`config.mk`:
```
export PLATFORM = asap7
export DESIGN_NAME = ripple_count_sampler_flat
export DESIGN_NICKNAME = d
export VERILOG_FILES = /design/src/rtl/ripple_count_sampler_pkg.sv /design/src/rtl/ripple_count_sampler_if.sv /design/src/rtl/ripple_count_sampler_sync2.sv /design/src/rtl/ripple_count_sampler.sv /design/src/flat_wrapper.sv
export SDC_FILE = /design/constraint.sdc
export NUM_CORES = 1
export LEC_CHECK = 0
export BUFFER_PORTS_ARGS = -buffer_cell BUFx2_ASAP7_75t_R
export CORE_MARGIN = 3
export CORE_UTILIZATION = 35
export CORNER = WC
export DETAILED_ROUTE_END_ITERATION = 10
export PLACE_DENSITY = 0.56
export SLEW_MARGIN = 20
export SYNTH_ARGS = -nofsm -noshare
export SYNTH_HDL_FRONTEND = slang
export SYNTH_SLANG_ARGS = --single-unit
```
`constraint.sdc`:
```
# times in ps, capacitances in fF
create_clock -name clock -period 2060 [get_ports clock]
set_input_delay 412 -clock clock [delete_from_list [all_inputs] [get_ports clock]]
set_output_delay 412 -clock clock [all_outputs]
set_load 0.5 [all_outputs]
```
`src/rtl/ripple_count_sampler_pkg.sv`:
```
// ripple_count_sampler_pkg: shared FSM state type and default parameters for the ripple count sampler
package ripple_count_sampler_pkg;
   typedef enum logic [1:0] {IDLE, SETTLE, CAPTURE, HOLD} state_t;
   localparam int CW_D = 4;
   localparam int ACC_W_D = 16;
   localparam int STABLE_N_D = 2;
   localparam int SETTLE_MAX_D = 15;
endpackage

```
`src/rtl/ripple_count_sampler_if.sv`:
```
// ripple_count_sampler_if: valid/ready result channel carrying the captured delta and running total
interface ripple_count_sampler_if
   import ripple_count_sampler_pkg::*;
   #(parameter int CW = CW_D, parameter int ACC_W = ACC_W_D);
   logic out_valid;
   logic out_ready;
   logic [CW-1:0] out_delta;
   logic [ACC_W-1:0] out_total;
   modport master(output out_valid, out_delta, out_total, input out_ready);
   modport slave(input out_valid, out_delta, out_total, output out_ready);
endinterface

```
`src/rtl/ripple_count_sampler_sync2.sv`:
```
// sync2_bus: two-flop bus synchronizer with asynchronous active-low reset
module sync2_bus #(parameter int W = 4) (
   input  logic         clock,
   input  logic         reset,
   input  logic [W-1:0] d,
   output logic [W-1:0] q
);
   logic [W-1:0] s1;
   always_ff @(posedge clock or negedge reset)
      if (!reset) begin
         s1 <= '0;
         q <= '0;
      end else begin
         s1 <= d;
         q <= s1;
      end
endmodule

```
`src/rtl/ripple_count_sampler.sv`:
```
// ripple_count_sampler: synchronizes a ripple counter bus, waits for a stable value,
// and accumulates the modulo increment since the last capture into a saturating total
module ripple_count_sampler
   import ripple_count_sampler_pkg::*;
   #(parameter int CW = CW_D,
     parameter int ACC_W = ACC_W_D,
     parameter int STABLE_N = STABLE_N_D,
     parameter int SETTLE_MAX = SETTLE_MAX_D) (
   input  logic             clock,
   input  logic             reset,
   input  logic [CW-1:0]    rc_q,
   input  logic             sample_en,
   input  logic             clr,
   input  logic [ACC_W-1:0] threshold,
   ripple_count_sampler_if.master out,
   output logic             thr_hit,
   output logic             acc_ovf,
   output logic             settle_err
);
   localparam int SW = $clog2(SETTLE_MAX + 1);
   state_t state;
   logic [CW-1:0] sync2, prev, stable, last, delta, delta_c;
   logic [ACC_W-1:0] total, total_nx;
   logic [ACC_W:0] sum;
   logic [2:0] stable_cnt, stable_nx;
   logic [SW-1:0] settle_cnt, settle_nx;
   logic sat;
   sync2_bus #(.W(CW)) u_sync (.clock(clock), .reset(reset), .d(rc_q), .q(sync2));
   always_comb begin
      stable_nx = (sync2 == prev) ? stable_cnt + 3'd1 : 3'd0;
      settle_nx = settle_cnt + 1'b1;
      delta_c = stable - last;
      sum = {1'b0, total} + (ACC_W+1)'(delta_c);
      sat = sum[ACC_W];
      total_nx = sat ? '1 : sum[ACC_W-1:0];
   end
   assign out.out_delta = delta;
   assign out.out_total = total;
   // prev trails sync2 by one cycle regardless of state so the filter is primed on entry to SETTLE
   always_ff @(posedge clock or negedge reset)
      if (!reset) begin
         state <= IDLE;
         prev <= '0;
         stable <= '0;
         last <= '0;
         delta <= '0;
         total <= '0;
         stable_cnt <= '0;
         settle_cnt <= '0;
         thr_hit <= 1'b0;
         acc_ovf <= 1'b0;
         settle_err <= 1'b0;
         out.out_valid <= 1'b0;
      end else begin
         prev <= sync2;
         settle_err <= 1'b0;
         if (clr) begin
            state <= IDLE;
            total <= '0;
            thr_hit <= 1'b0;
            acc_ovf <= 1'b0;
            out.out_valid <= 1'b0;
            if (state == CAPTURE) last <= stable;
         end else
            case (state)
               IDLE:
                  if (sample_en) begin
                     state <= SETTLE;
                     stable_cnt <= '0;
                     settle_cnt <= '0;
                  end
               SETTLE: begin
                  settle_cnt <= settle_nx;
                  stable_cnt <= stable_nx;
                  if (stable_nx == 3'(STABLE_N)) begin
                     state <= CAPTURE;
                     stable <= sync2;
                  end else if (settle_nx == SW'(SETTLE_MAX)) begin
                     settle_err <= 1'b1;
                     state <= IDLE;
                  end
               end
               CAPTURE: begin
                  delta <= delta_c;
                  total <= total_nx;
                  last <= stable;
                  acc_ovf <= acc_ovf | sat;
                  thr_hit <= thr_hit | (total_nx >= threshold);
                  out.out_valid <= 1'b1;
                  state <= HOLD;
               end
               HOLD:
                  if (out.out_ready) begin
                     out.out_valid <= 1'b0;
                     state <= IDLE;
                  end
            endcase
      end
endmodule

```
`src/flat_wrapper.sv`:
```
// flat-port wrapper written by rule: the top's interface ports become plain ports
module ripple_count_sampler_flat import ripple_count_sampler_pkg::*;
#(parameter int CW = CW_D,
     parameter int ACC_W = ACC_W_D,
     parameter int STABLE_N = STABLE_N_D,
     parameter int SETTLE_MAX = SETTLE_MAX_D)
  (clock, reset, rc_q, sample_en, clr, threshold, thr_hit, acc_ovf, settle_err, out_out_valid, out_out_delta, out_out_total, out_out_ready);
  ripple_count_sampler_if #(.CW(CW), .ACC_W(ACC_W)) out_i ();
  input  logic clock;
  input  logic reset;
  input  logic [CW-1:0] rc_q;
  input  logic sample_en;
  input  logic clr;
  input  logic [ACC_W-1:0] threshold;
  output logic thr_hit;
  output logic acc_ovf;
  output logic settle_err;
  output wire logic [$bits(out_i.out_valid)-1:0] out_out_valid;
  output wire logic [$bits(out_i.out_delta)-1:0] out_out_delta;
  output wire logic [$bits(out_i.out_total)-1:0] out_out_total;
  input wire logic [$bits(out_i.out_ready)-1:0] out_out_ready;
  assign out_out_valid = out_i.out_valid;
  assign out_out_delta = out_i.out_delta;
  assign out_out_total = out_i.out_total;
  assign out_i.out_ready = out_out_ready;
  ripple_count_sampler #(.CW(CW), .ACC_W(ACC_W), .STABLE_N(STABLE_N), .SETTLE_MAX(SETTLE_MAX)) u_core (.clock(clock), .reset(reset), .rc_q(rc_q), .sample_en(sample_en), .clr(clr), .threshold(threshold), .out(out_i), .thr_hit(thr_hit), .acc_ovf(acc_ovf), .settle_err(settle_err));
endmodule
```
# Word level (Yosys, flattened, before mapping)
# Cells that the tools add are included.
# classes
reduce_logical	9
addsub	4
muxes	25
magnitude_cmp	1
n_bitwise	3
n_eq_ne	10
# op_table
op	count
16-bit two-way mux	3
16-bit by 4-bit adder with 17-bit output	1
16-bit greater-or-equal comparator	1
1-bit two-way mux	10
2-bit two-way mux	5
3-bit AND reduction	3
2-bit case mux with 4 select lines	1
4-bit case mux with 2 select lines	1
3-bit two-way mux	2
3-bit inequality test (second input constant)	2
3-bit case mux with 2 select lines	1
4-bit by 1-bit adder with 4-bit output (second input constant)	1
2-bit equality test (second input constant)	2
4-bit equality test	1
4-bit equality test (second input constant)	1
4-bit two-way mux	1
4-bit by 2-bit inequality test with 1-bit output (second input constant)	1
2-bit AND reduction	2
2-bit nonzero test	2
4-bit subtractor	1
3-bit by 1-bit adder with 3-bit output (second input constant)	1
3-bit by 2-bit equality test with 1-bit output (second input constant)	1
3-bit nonzero test	1
2-bit by 1-bit equality test with 1-bit output (second input constant)	1
other kinds (5)	6
# word_totals
out_inout_bits	24
regBits	53
inputBits	25
wordCells	66

# Depth between registers and ports, before layout
# Gate-level depths: netlist of the first run.
# depth
word_depth	7
mapped_depth	17
ltp_nobuf	16

# Cells and area by module
# From an unflattened synthesis of the first run, not the netlist that was laid out.
# hier_totals
hier_cells	346
hier_area_um2	48.537
# by_module_without_submodules
module	area_each_um2	instances	seq_area_each_um2	cells_per_inst
ripple_count_sampler	44.877	1	17.059	329
sync2_bus	3.660	1	3.033	17

# Worst setup path before layout of the first run
# No wires, ideal clock.
# synth_path
path_type	register to register
from	reg u_core.stable[0]
to	reg u_core.thr_hit
path_stages_with_launch	17
path_slack_ps	1099.6
setup_time_ps	36.6
t_arrival_ps	923.8
path_cell_list	DFFASRHQNx1 NAND2x1 FAx1 INVx1 FAx1 FAx1 INVx1 FAx1 INVx2 OR5x1 BUFx6f OR4x1 AO21x1 OA211x2 OR5x1 OA211x2 OAI21x1
# synth_via
elab_chain_len	7
# synth_lines
element	line_no	rtl
start, declared	ripple_count_sampler.sv:22	logic [CW-1:0] sync2, prev, stable, last, delta, delta_c;
start signal, assigned	ripple_count_sampler.sv:77	stable <= sync2;
4-bit subtractor	ripple_count_sampler.sv:32	delta_c = stable - last;
net u_core.delta_c[1]	ripple_count_sampler.sv:22	
16-bit by 4-bit adder with 17-bit output	ripple_count_sampler.sv:33	sum = {1'b0, total} + (ACC_W+1)'(delta_c);
16-bit two-way mux	ripple_count_sampler.sv:35	total_nx = sat ? '1 : sum[ACC_W-1:0];
16-bit greater-or-equal comparator	ripple_count_sampler.sv:88	thr_hit <= thr_hit | (total_nx >= threshold);
1-bit OR	ripple_count_sampler.sv:88	
1-bit two-way mux	ripple_count_sampler.sv:65	case (state)
1-bit two-way mux	ripple_count_sampler.sv:57	if (clr) begin
end signal, assigned	ripple_count_sampler.sv:88	
end, declared	ripple_count_sampler.sv:16	output logic thr_hit,
# The timed path passes the listed nets, and every way through them passes these cells. The select of a mux whose other input is x is not followed.
# A chain may end at the register's enable or synchronous reset.

# Worst setup path in the final report of the first run
# Same ends and word-level chain as after synthesis.

==> run_results.csv, run 1 <==
group,metric,value,unit
run_status,status,"completed",
logic_synthesis,synthSimpleGateAreaFrac,19.30,%
clock_network,cts.repair.resized,0,
detailed_routing,m3WireLength,497,um
sta,max_slew_margin,33.22,%
floorplan,die_w,17.83,um
logic_synthesis,syn-cell-area,49.02,um^2
sta,finalCritPeriodShare,50.04,%
sta,period_minus_slack,1031,ps
logic_synthesis,synth_cell_types,39,
logic_synthesis,ys_ff_latch,53,
flow_run,cap_violations,0,
worst_hold_path,hold_path.class,"register to register",
sta,tns,0,ps
worst_setup_path,rr_worst_depth,15,
final_layout,area_growth,15.56,%
logic_synthesis,yosysSeqAreaShare,40.99,%
worst_setup_path,worstSetupStartpointType,"register",
global_route,track_usage,4.047,%
pwr,ir_drop,0.3312,mV
worst_setup_path,crit_path_cell_trace,"NAND2x1 -> FAx1 -> INVx1 -> FAx1 -> FAx1 -> INVx1 -> FAx1 -> INVx2 -> OR5x1 -> OR4x1 -> AO21x1 -> OA211x2 -> OR5x1 -> OA211x2 -> OAI21x1",
final_layout,fin_nets,473,
detailed_routing,drt-m2-wl,440,um
detailed_routing,wl_m4,102,um
worst_setup_path,critPathMaxStageDelay,125,ps
detailed_routing,vias,3479,
logic_synthesis,synth.yosys.warnings,1,
pwr,power,0.04625,mW
clock_network,cts_buffer_depth,2,
logic_synthesis,synthCells,355,
logic_synthesis,yosysTopAreaCellShare,40.99,%
detailed_routing,remaining_drc_errors,0,
logic_synthesis,synthTopCellsByArea,"DFFASRHQNx1 41%, AO21x1 5.4%, INVx1 5.1%, OA21x2 4.4%, XNOR2x2 3.6%",
final_layout,final_common_cell,"INVx1",
global_route,gr-total-overflow,0,
worst_hold_path,holdPathStages,1,
clock_network,clk_latency,90,ps
clock_network,cts_tree,"done",
detailed_routing,avgViaCountPerCell,6.577,
logic_synthesis,syn_area_per_cell,0.1381,um^2
placed_design,dp_hpwl,849.3,um
detailed_routing,dr.first_iter.drc_count,75,
worst_setup_path,worst-path-max-fanout,10,
clock_network,postCtsHoldBufs,0,
placed_design,numPortBuffers,48,
worst_setup_path,crit_top_cell,"FAx1",
placed_design,gp_congestion,0.5268,
detailed_routing,ant_nets,0,
worst_setup_path,critPathRequiredTime,2126,ps
logic_synthesis,synth_fa_ha_area_share,2.736,%
floorplan,fp-row-count,42,
sta,slew_viol_final,0,
sta,rsz0062_at_grt,"false",
logic_synthesis,synth_comb_area_leader,"compound AO/OA/AOI/OAI gates",
clock_network,numClockSinks,53,
worst_setup_path,endpoint_kind,"register",
clock_network,postCtsSetupBuffers,0,
sta,fin_skew,7.788,ps
sta,worst_pin_slew,213.7,ps
floorplan,ios,49,
floorplan,die_h,17.83,um
clock_network,cts_htree_levels,2,
floorplan,core,133.5,um^2
final_layout,diodes,0,
worst_setup_path,arrival,1097,ps
sta,setup_viol,0,
global_route,grt_pass1_wl,1677,um
global_route,first_global_vias,3163,
logic_synthesis,synth_xor_area_share,5.889,%
sta,finalHoldViolations,0,
clock_network,cts_root_buf,"BUFx4",
floorplan,die-area,318.1,um^2
pwr,p_per_area,816.5,mW/mm^2
pwr,leakagePower,555.1,nW
logic_synthesis,synth_compound_area_share,22.04,%
final_layout,final_cell_mix,"57 x INVx1, 53 x DFFASRHQNx1, 53 x TIEHIx1, 50 x BUFx2, 30 x AO21x1",
clock_network,cts_buffers,5,
sta,fmaxAchievable,970.1,MHz
logic_synthesis,synth_area_leader_cell,"DFFASRHQNx1",
global_route,grt_max_degree,32,
worst_setup_path,cp_slowest_cell,"DFFASRHQNx1",
detailed_routing,drt-total-wl,1078,um
final_layout,drive_above_1_share,32.81,%
detailed_routing,wl_per_cell,2.038,um
floorplan,start_util,36.72,%
worst_setup_path,critPathKind,"register to register",
detailed_routing,first_pass_iters,3,
clock_network,clk_pin_slew,50,ps
## per-stage QoR
stage	hold slack [ps]	utilization, %	area, um^2	setup WS [ps]	std cells
2_1_floorplan	67.23	-	51.29	1100	407
3_3_place_gp	67.33	41.61	55.55	1048	521
5_1_grt	71.47	42.43	56.64	986.8	529
3_5_place_dp	68.56	41.61	55.55	1037	521
6_report	67.40	42.43	56.64	1029	529
4_1_cts	67.60	42.43	56.64	1031	529
## cells in the mapped netlist
| cell type | n |
|---|---|
| BUFx6f | 3 |
| NOR2x2 | 1 |
| INVx1 | 57 |
| OAI21x1 | 3 |
| AO32x1 | 5 |
| NAND2x1 | 20 |
| AND2x2 | 12 |
| BUFx3 | 2 |
| AND3x1 | 10 |
| MAJx2 | 4 |
| INVx2 | 1 |
| OAI22x1 | 10 |
| OA21x2 | 21 |
| OR4x2 | 2 |
| AOI22x1 | 2 |
| NAND3x1 | 3 |
| NOR2x1 | 9 |
| AND4x1 | 3 |
| OR4x1 | 8 |
| OA211x2 | 10 |
| OA222x2 | 2 |
| OR5x1 | 3 |
| OA22x2 | 2 |
| AO22x1 | 3 |
| OR3x2 | 1 |
| DFFASRHQNx1 | 53 |
| OR2x2 | 12 |
| BUFx2 | 14 |
| OR3x1 | 16 |
| XNOR2x2 | 11 |
| AO21x1 | 30 |
| OA221x2 | 1 |
| AOI21x1 | 6 |
| TIEHIx1 | 1 |
| BUFx10 | 1 |
| XOR2x2 | 7 |
| FAx1 | 4 |
| AND5x1 | 1 |
| OA31x2 | 1 |
## report_power, final
group | switching, mW | internal, mW | leakage (nW) | total, mW
Sequential | 0.00180 | 0.0185 | 112 | 0.0204
Clock | 0.00920 | 0.00449 | 14.9 | 0.0137
Combinational | 0.00567 | 0.00602 | 428 | 0.0121
## state kept, by name (all words and copies together) (netlist names)
| name | cells |
|---|---|
| u_core.acc_ovf | 1 |
| u_core.last | 4 |
| u_core.out.out_delta | 4 |
| u_core.out.out_total | 16 |
| u_core.out.out_valid | 1 |
| u_core.prev | 4 |
| u_core.settle_cnt | 4 |
| u_core.settle_err | 1 |
| u_core.stable | 4 |
| u_core.stable_cnt | 3 |
| u_core.state | 2 |
| u_core.thr_hit | 1 |
| u_core.u_sync.q | 4 |
| u_core.u_sync.s1 | 4 |
## worst paths after layout
path | slack, ps | startpoint | to
min in group asynchronous | 337 | reset | u_core.out.out_total[9]
min | 67 | u_core.u_sync.s1[0] | u_core.u_sync.q[0]
max reg2reg | 1029 | u_core.stable[0] | u_core.thr_hit
max in group asynchronous | 1529 | reset | u_core.state[0]
max | 1029 | u_core.stable[0] | u_core.thr_hit
min reg2reg | 67 | u_core.u_sync.s1[0] | u_core.u_sync.q[0]
## layer usage
layer | track usage, % | share of wire, % | vias up
M2 | 8.971 | 41 | 1959
M4 | 1.895 | 9.5 | 31
M6 | 0 | 0 | 0
M7 | 0 | 0 | -
M5 | 1.145 | 3.5 | 0
M3 | 7.734 | 46 | 173
M1 | - | - | 1316
## critical path: cells and delay by family, from the launching register on
family                     cells  cell delay [ps]
DFF                            1              125
adders and majority gates      4              283
and+or+nand+nor                4              306
buffers and inverters          3              132
AOI/OAI and AO/OA              4              159
## logic make-up after synthesis
family	count (synthesis)
adder cells (fa/ha/maj)	8
flip-flops	53
other	1
AND/OR/NAND/NOR	101
XOR/XNOR	18
AO/OA/AOI/OAI	96
buffers and inverters	78
## layout make-up
cell class / instances / area [um^2]
inverter: 58 / 2.552
multi-input combinational: 223 / 24.49
timing repair buffer: 50 / 3.645
tap: 84 / 2.449
tie: 53 / 2.318
clock inverter: 3 / 0.5832
sequential: 53 / 20.09
fill: 691 / 76.85
clock buffer: 5 / 0.5103
Note: power is estimated with default switching activity, not from simulation.
==> run 2, diff against run 1 <==
--- a/config.mk
+++ b/config.mk
@@ -5,6 +5,7 @@
 export SDC_FILE = /design/constraint.sdc
 export NUM_CORES = 1
 export LEC_CHECK = 0
+export ABC_AREA = 1
 export BUFFER_PORTS_ARGS = -buffer_cell BUFx2_ASAP7_75t_R
 export CORE_MARGIN = 3
 export CORE_UTILIZATION = 35
==> constraint.sdc (replaced) <==
# times in ps, capacitances in fF
create_clock -name clock -period 960 [get_ports clock]
set_input_delay 192 -clock clock [delete_from_list [all_inputs] [get_ports clock]]
set_output_delay 192 -clock clock [all_outputs]
set_load 0.5 [all_outputs]
==> run 2 against run 1 <==
Via count down 4.5%. Utilization down 0.081 points. Highest routed layer unchanged. Critical path type unchanged. Largest cell class unchanged. Sequential cell count unchanged.
==> run_results.csv, run 2 <==
group,metric,value,unit
sta,finalHoldViolations,0,
clock_network,cts_buffer_depth,2,
floorplan,core,139.8,um^2
final_layout,nFillCells,763,
worst_setup_path,cp_top_family,"simple AND/OR/NAND/NOR gates",
worst_setup_path,r2r_setup_slack,97,ps
sta,max_slew_margin,36.24,%
sta,slew_viol_final,0,
logic_synthesis,ys_top_cells_by_count,"71 x INVx1, 53 x DFFASRHQNx1, 43 x NOR2x1",
detailed_routing,first_pass_iters,2,
detailed_routing,m3WireLength,487,um
sta,rsz0062_at_grt,"false",
worst_setup_path,endpoint_kind,"register",
detailed_routing,vias,3321,
clock_network,cts_buffers,5,
final_layout,multi_input_comb_area,26.61,um^2
clock_network,cts_tree,"done",
worst_setup_path,critPathRequiredTime,1018,ps
clock_network,postCtsSetupBuffers,0,
clock_network,cts.repair.resized,0,
logic_synthesis,async_flop_share,100.0,%
detailed_routing,wl_per_cell,1.830,um
sta,holdWs,66.57,ps
worst_hold_path,hold_path.class,"register to register",
sta,setup_viol,0,
worst_setup_path,cp_slowest_cell,"DFFASRHQNx1",
detailed_routing,drt-total-wl,1012,um
worst_setup_path,path_buf_inv,4,
logic_synthesis,post-synth-top-count-cell,"INVx1",
global_route,gr-total-overflow,0,
logic_synthesis,synthCells,370,
final_layout,drive_above_1_share,23.98,%
floorplan,ios,49,
worst_setup_path,r2r-start,"u_core.stable[0]",
worst_setup_path,worstSetupStartpointType,"register",
worst_setup_path,arrival,922,ps
pwr,p_per_area,1489,mW/mm^2
final_layout,regArea,20.09,um^2
final_layout,fin_nets,495,
detailed_routing,ant_nets,0,
pwr,leakagePower,590.6,nW
detailed_routing,avgViaCountPerCell,6.005,
clock_network,clk_pin_slew,46,ps
final_layout,largest_reg_flops,16,
worst_setup_path,critPathMaxStageDelay,104,ps
floorplan,die_w,18.07,um
logic_synthesis,ys.flop_type,"DFFASRHQNx1",
logic_synthesis,synthTopCellsByArea,"DFFASRHQNx1 39%, NOR2x1 7.4%, INVx1 6.1%, XOR2x2 6.0%, NAND2x1 4.6%",
global_route,grt_max_degree,29,
sta,worst_pin_slew,204.0,ps
pwr,ir_drop,0.6999,mV
worst_setup_path,critPathKind,"register to register",
floorplan,die-area,326.5,um^2
placed_design,post_dp_cell_area,58.45,um^2
run_status,status,"completed",
worst_setup_path,worst-path-max-fanout,5,
worst_hold_path,min_from,"u_core.u_sync.s1[3]",
worst_setup_path,crit_path_cell_trace,"INVx1 -> OR2x2 -> FAx1 -> INVx1 -> FAx1 -> FAx1 -> INVx1 -> FAx1 -> INVx1 -> NOR3x2 -> NAND2x1 -> XOR2x2 -> NAND2x1 -> XOR2x2 -> NAND2x1 -> NOR2x1 -> NAND2x1 -> NOR2x1 -> OAI21x1 -> NAND2x1",
logic_synthesis,syn-cell-area,50.99,um^2
global_route,first_global_vias,3145,
detailed_routing,wl_m4,63,um
placed_design,numPortBuffers,48,
logic_synthesis,syn_area_per_cell,0.1378,um^2
detailed_routing,drt-m2-wl,418,um
clock_network,postCtsHoldBufs,0,
sta,fin_skew,6.467,ps
final_layout,area_growth,16.13,%
worst_setup_path,worst_r2r_endpoint,"u_core.thr_hit",
placed_design,gp_congestion,0.5195,
clock_network,numClockSinks,53,
global_route,track_usage,3.868,%
detailed_routing,dr.first_iter.drc_count,83,
clock_network,cts_root_buf,"BUFx4",
worst_setup_path,crit_top_cell,"NAND2x1",
detailed_routing,remaining_drc_errors,0,
global_route,grt_pass1_wl,1615,um
worst_setup_path,startpoint,"u_core.stable[0]",
final_layout,diodes,0,
logic_synthesis,synth.yosys.warnings,1,
floorplan,start_util,36.47,%
logic_synthesis,yosysSeqAreaShare,39.41,%
final_layout,final_common_cell,"INVx1",
flow_run,cap_violations,0,
clock_network,cts_htree_levels,2,
final_layout,final_cell_mix,"71 x INVx1, 53 x DFFASRHQNx1, 53 x TIEHIx1, 51 x BUFx2, 43 x NOR2x1",
worst_setup_path,crit_path_end,"u_core.thr_hit",
worst_setup_path,rr_worst_depth,20,
logic_synthesis,synth_cell_types,36,
floorplan,die_h,18.07,um
placed_design,dp_hpwl,829.5,um
sta,finalCritPeriodShare,89.91,%
floorplan,fp-row-count,43,
logic_synthesis,synth_area_leader_cell,"DFFASRHQNx1",
sta,tns,0,ps
sta,fmaxAchievable,1159,MHz
final_layout,fin_area,59.21,um^2
logic_synthesis,yosysTopAreaCellShare,39.41,%
clock_network,clk_latency,88,ps
logic_synthesis,ys_ff_latch,53,
worst_setup_path,worst-path-stages,20,
sta,period_minus_slack,863.1,ps
==> run 2: cell types whose count changed after synthesis, moves of 13 or more <==
cell	delta
INVx1	+14
AOI21x1	+14
OA21x2	-17
OAI21x1	+16
OR3x1	-13
NOR2x1	+34
==> run 2: kinds of logic (layout without fill, tap and decap cells) <==
kind of cell               count (synthesis)  after routing  share of synthesized area (%)
buffers and inverters                     87            132                          8.321
AOI/OAI and AO/OA                         86             86                          19.39
other                                      1             53                        0.08579
DFF                                       53             53                          39.41
adders and majority gates                  5              5                          1.859
xor gates and xnor gates                  24             24                          7.578
and+or+nand+nor                          114            114                          23.36
==> run 2: layout make-up <==
| type | instances | area share, % |
|---|---|---|
| Tap cell | 86 | 4.235 |
| Timing Repair Buffer | 50 | 6.156 |
| Inverter | 74 | 5.541 |
| Tie cell | 53 | 3.915 |
| Sequential cell | 53 | 33.93 |
| Multi-Input combinational cell | 229 | 44.94 |
| Clock buffer | 6 | 0.9850 |
| Clock inverter | 2 | 0.2955 |
==> run 2: worst min path at each step <==
stage,endpoint,slack (ps),cells past startpoint
3_3_place_gp,u_core.u_sync.q[1],68,1
4_1_cts,u_core.u_sync.q[3],67,1
5_1_grt,u_core.u_sync.q[3],69,1
3_5_place_dp,u_core.u_sync.q[3],68,1
2_1_floorplan,u_core.u_sync.q[0],67,1
6_report,u_core.u_sync.q[3],67,1
==> run 2: routing by layer <==
layer  track usage (%)  up-vias  part of all wire [%]
M7                   0        -                     0
M6                   0        0                     0
M5               1.208        0                   4.2
M4               1.430       39                   6.2
M3               7.460      120                    48
M2               8.718     1868                    41
M1                   -     1294                     -
==> run 2: power breakdown <==
| group | internal [mW] | switching (mW) |
|---|---|---|
| clock | 0.00913 | 0.0170 |
| sequential | 0.0376 | 0.00246 |
| combinational | 0.00898 | 0.0124 |
==> run 2: through the flow <==
stage	util (%)	worst slack [ps]	std cells	total power [mW]
3_5_place_dp	41.81	100.1	545	0.06330
2_1_floorplan	-	143.9	422	0.05840
4_1_cts	42.35	92.73	553	0.08917
6_report	42.35	96.85	553	0.08817
5_1_grt	42.35	53.89	553	0.09205
3_3_place_gp	41.81	114.1	545	0.06301
==> run 2: worst reg2reg max path: stages, from the launching register on <==
cell and delay [ps]:
DFFASRHQNx1 104, INVx1 31, OR2x2 39, FAx1 59, INVx1 37, FAx1 43
FAx1 40, INVx1 28, FAx1 74, INVx1 52, NOR3x2 42, NAND2x1 35
XOR2x2 60, NAND2x1 18, XOR2x2 55, NAND2x1 16, NOR2x1 20, NAND2x1 17
NOR2x1 20, OAI21x1 17, NAND2x1 26
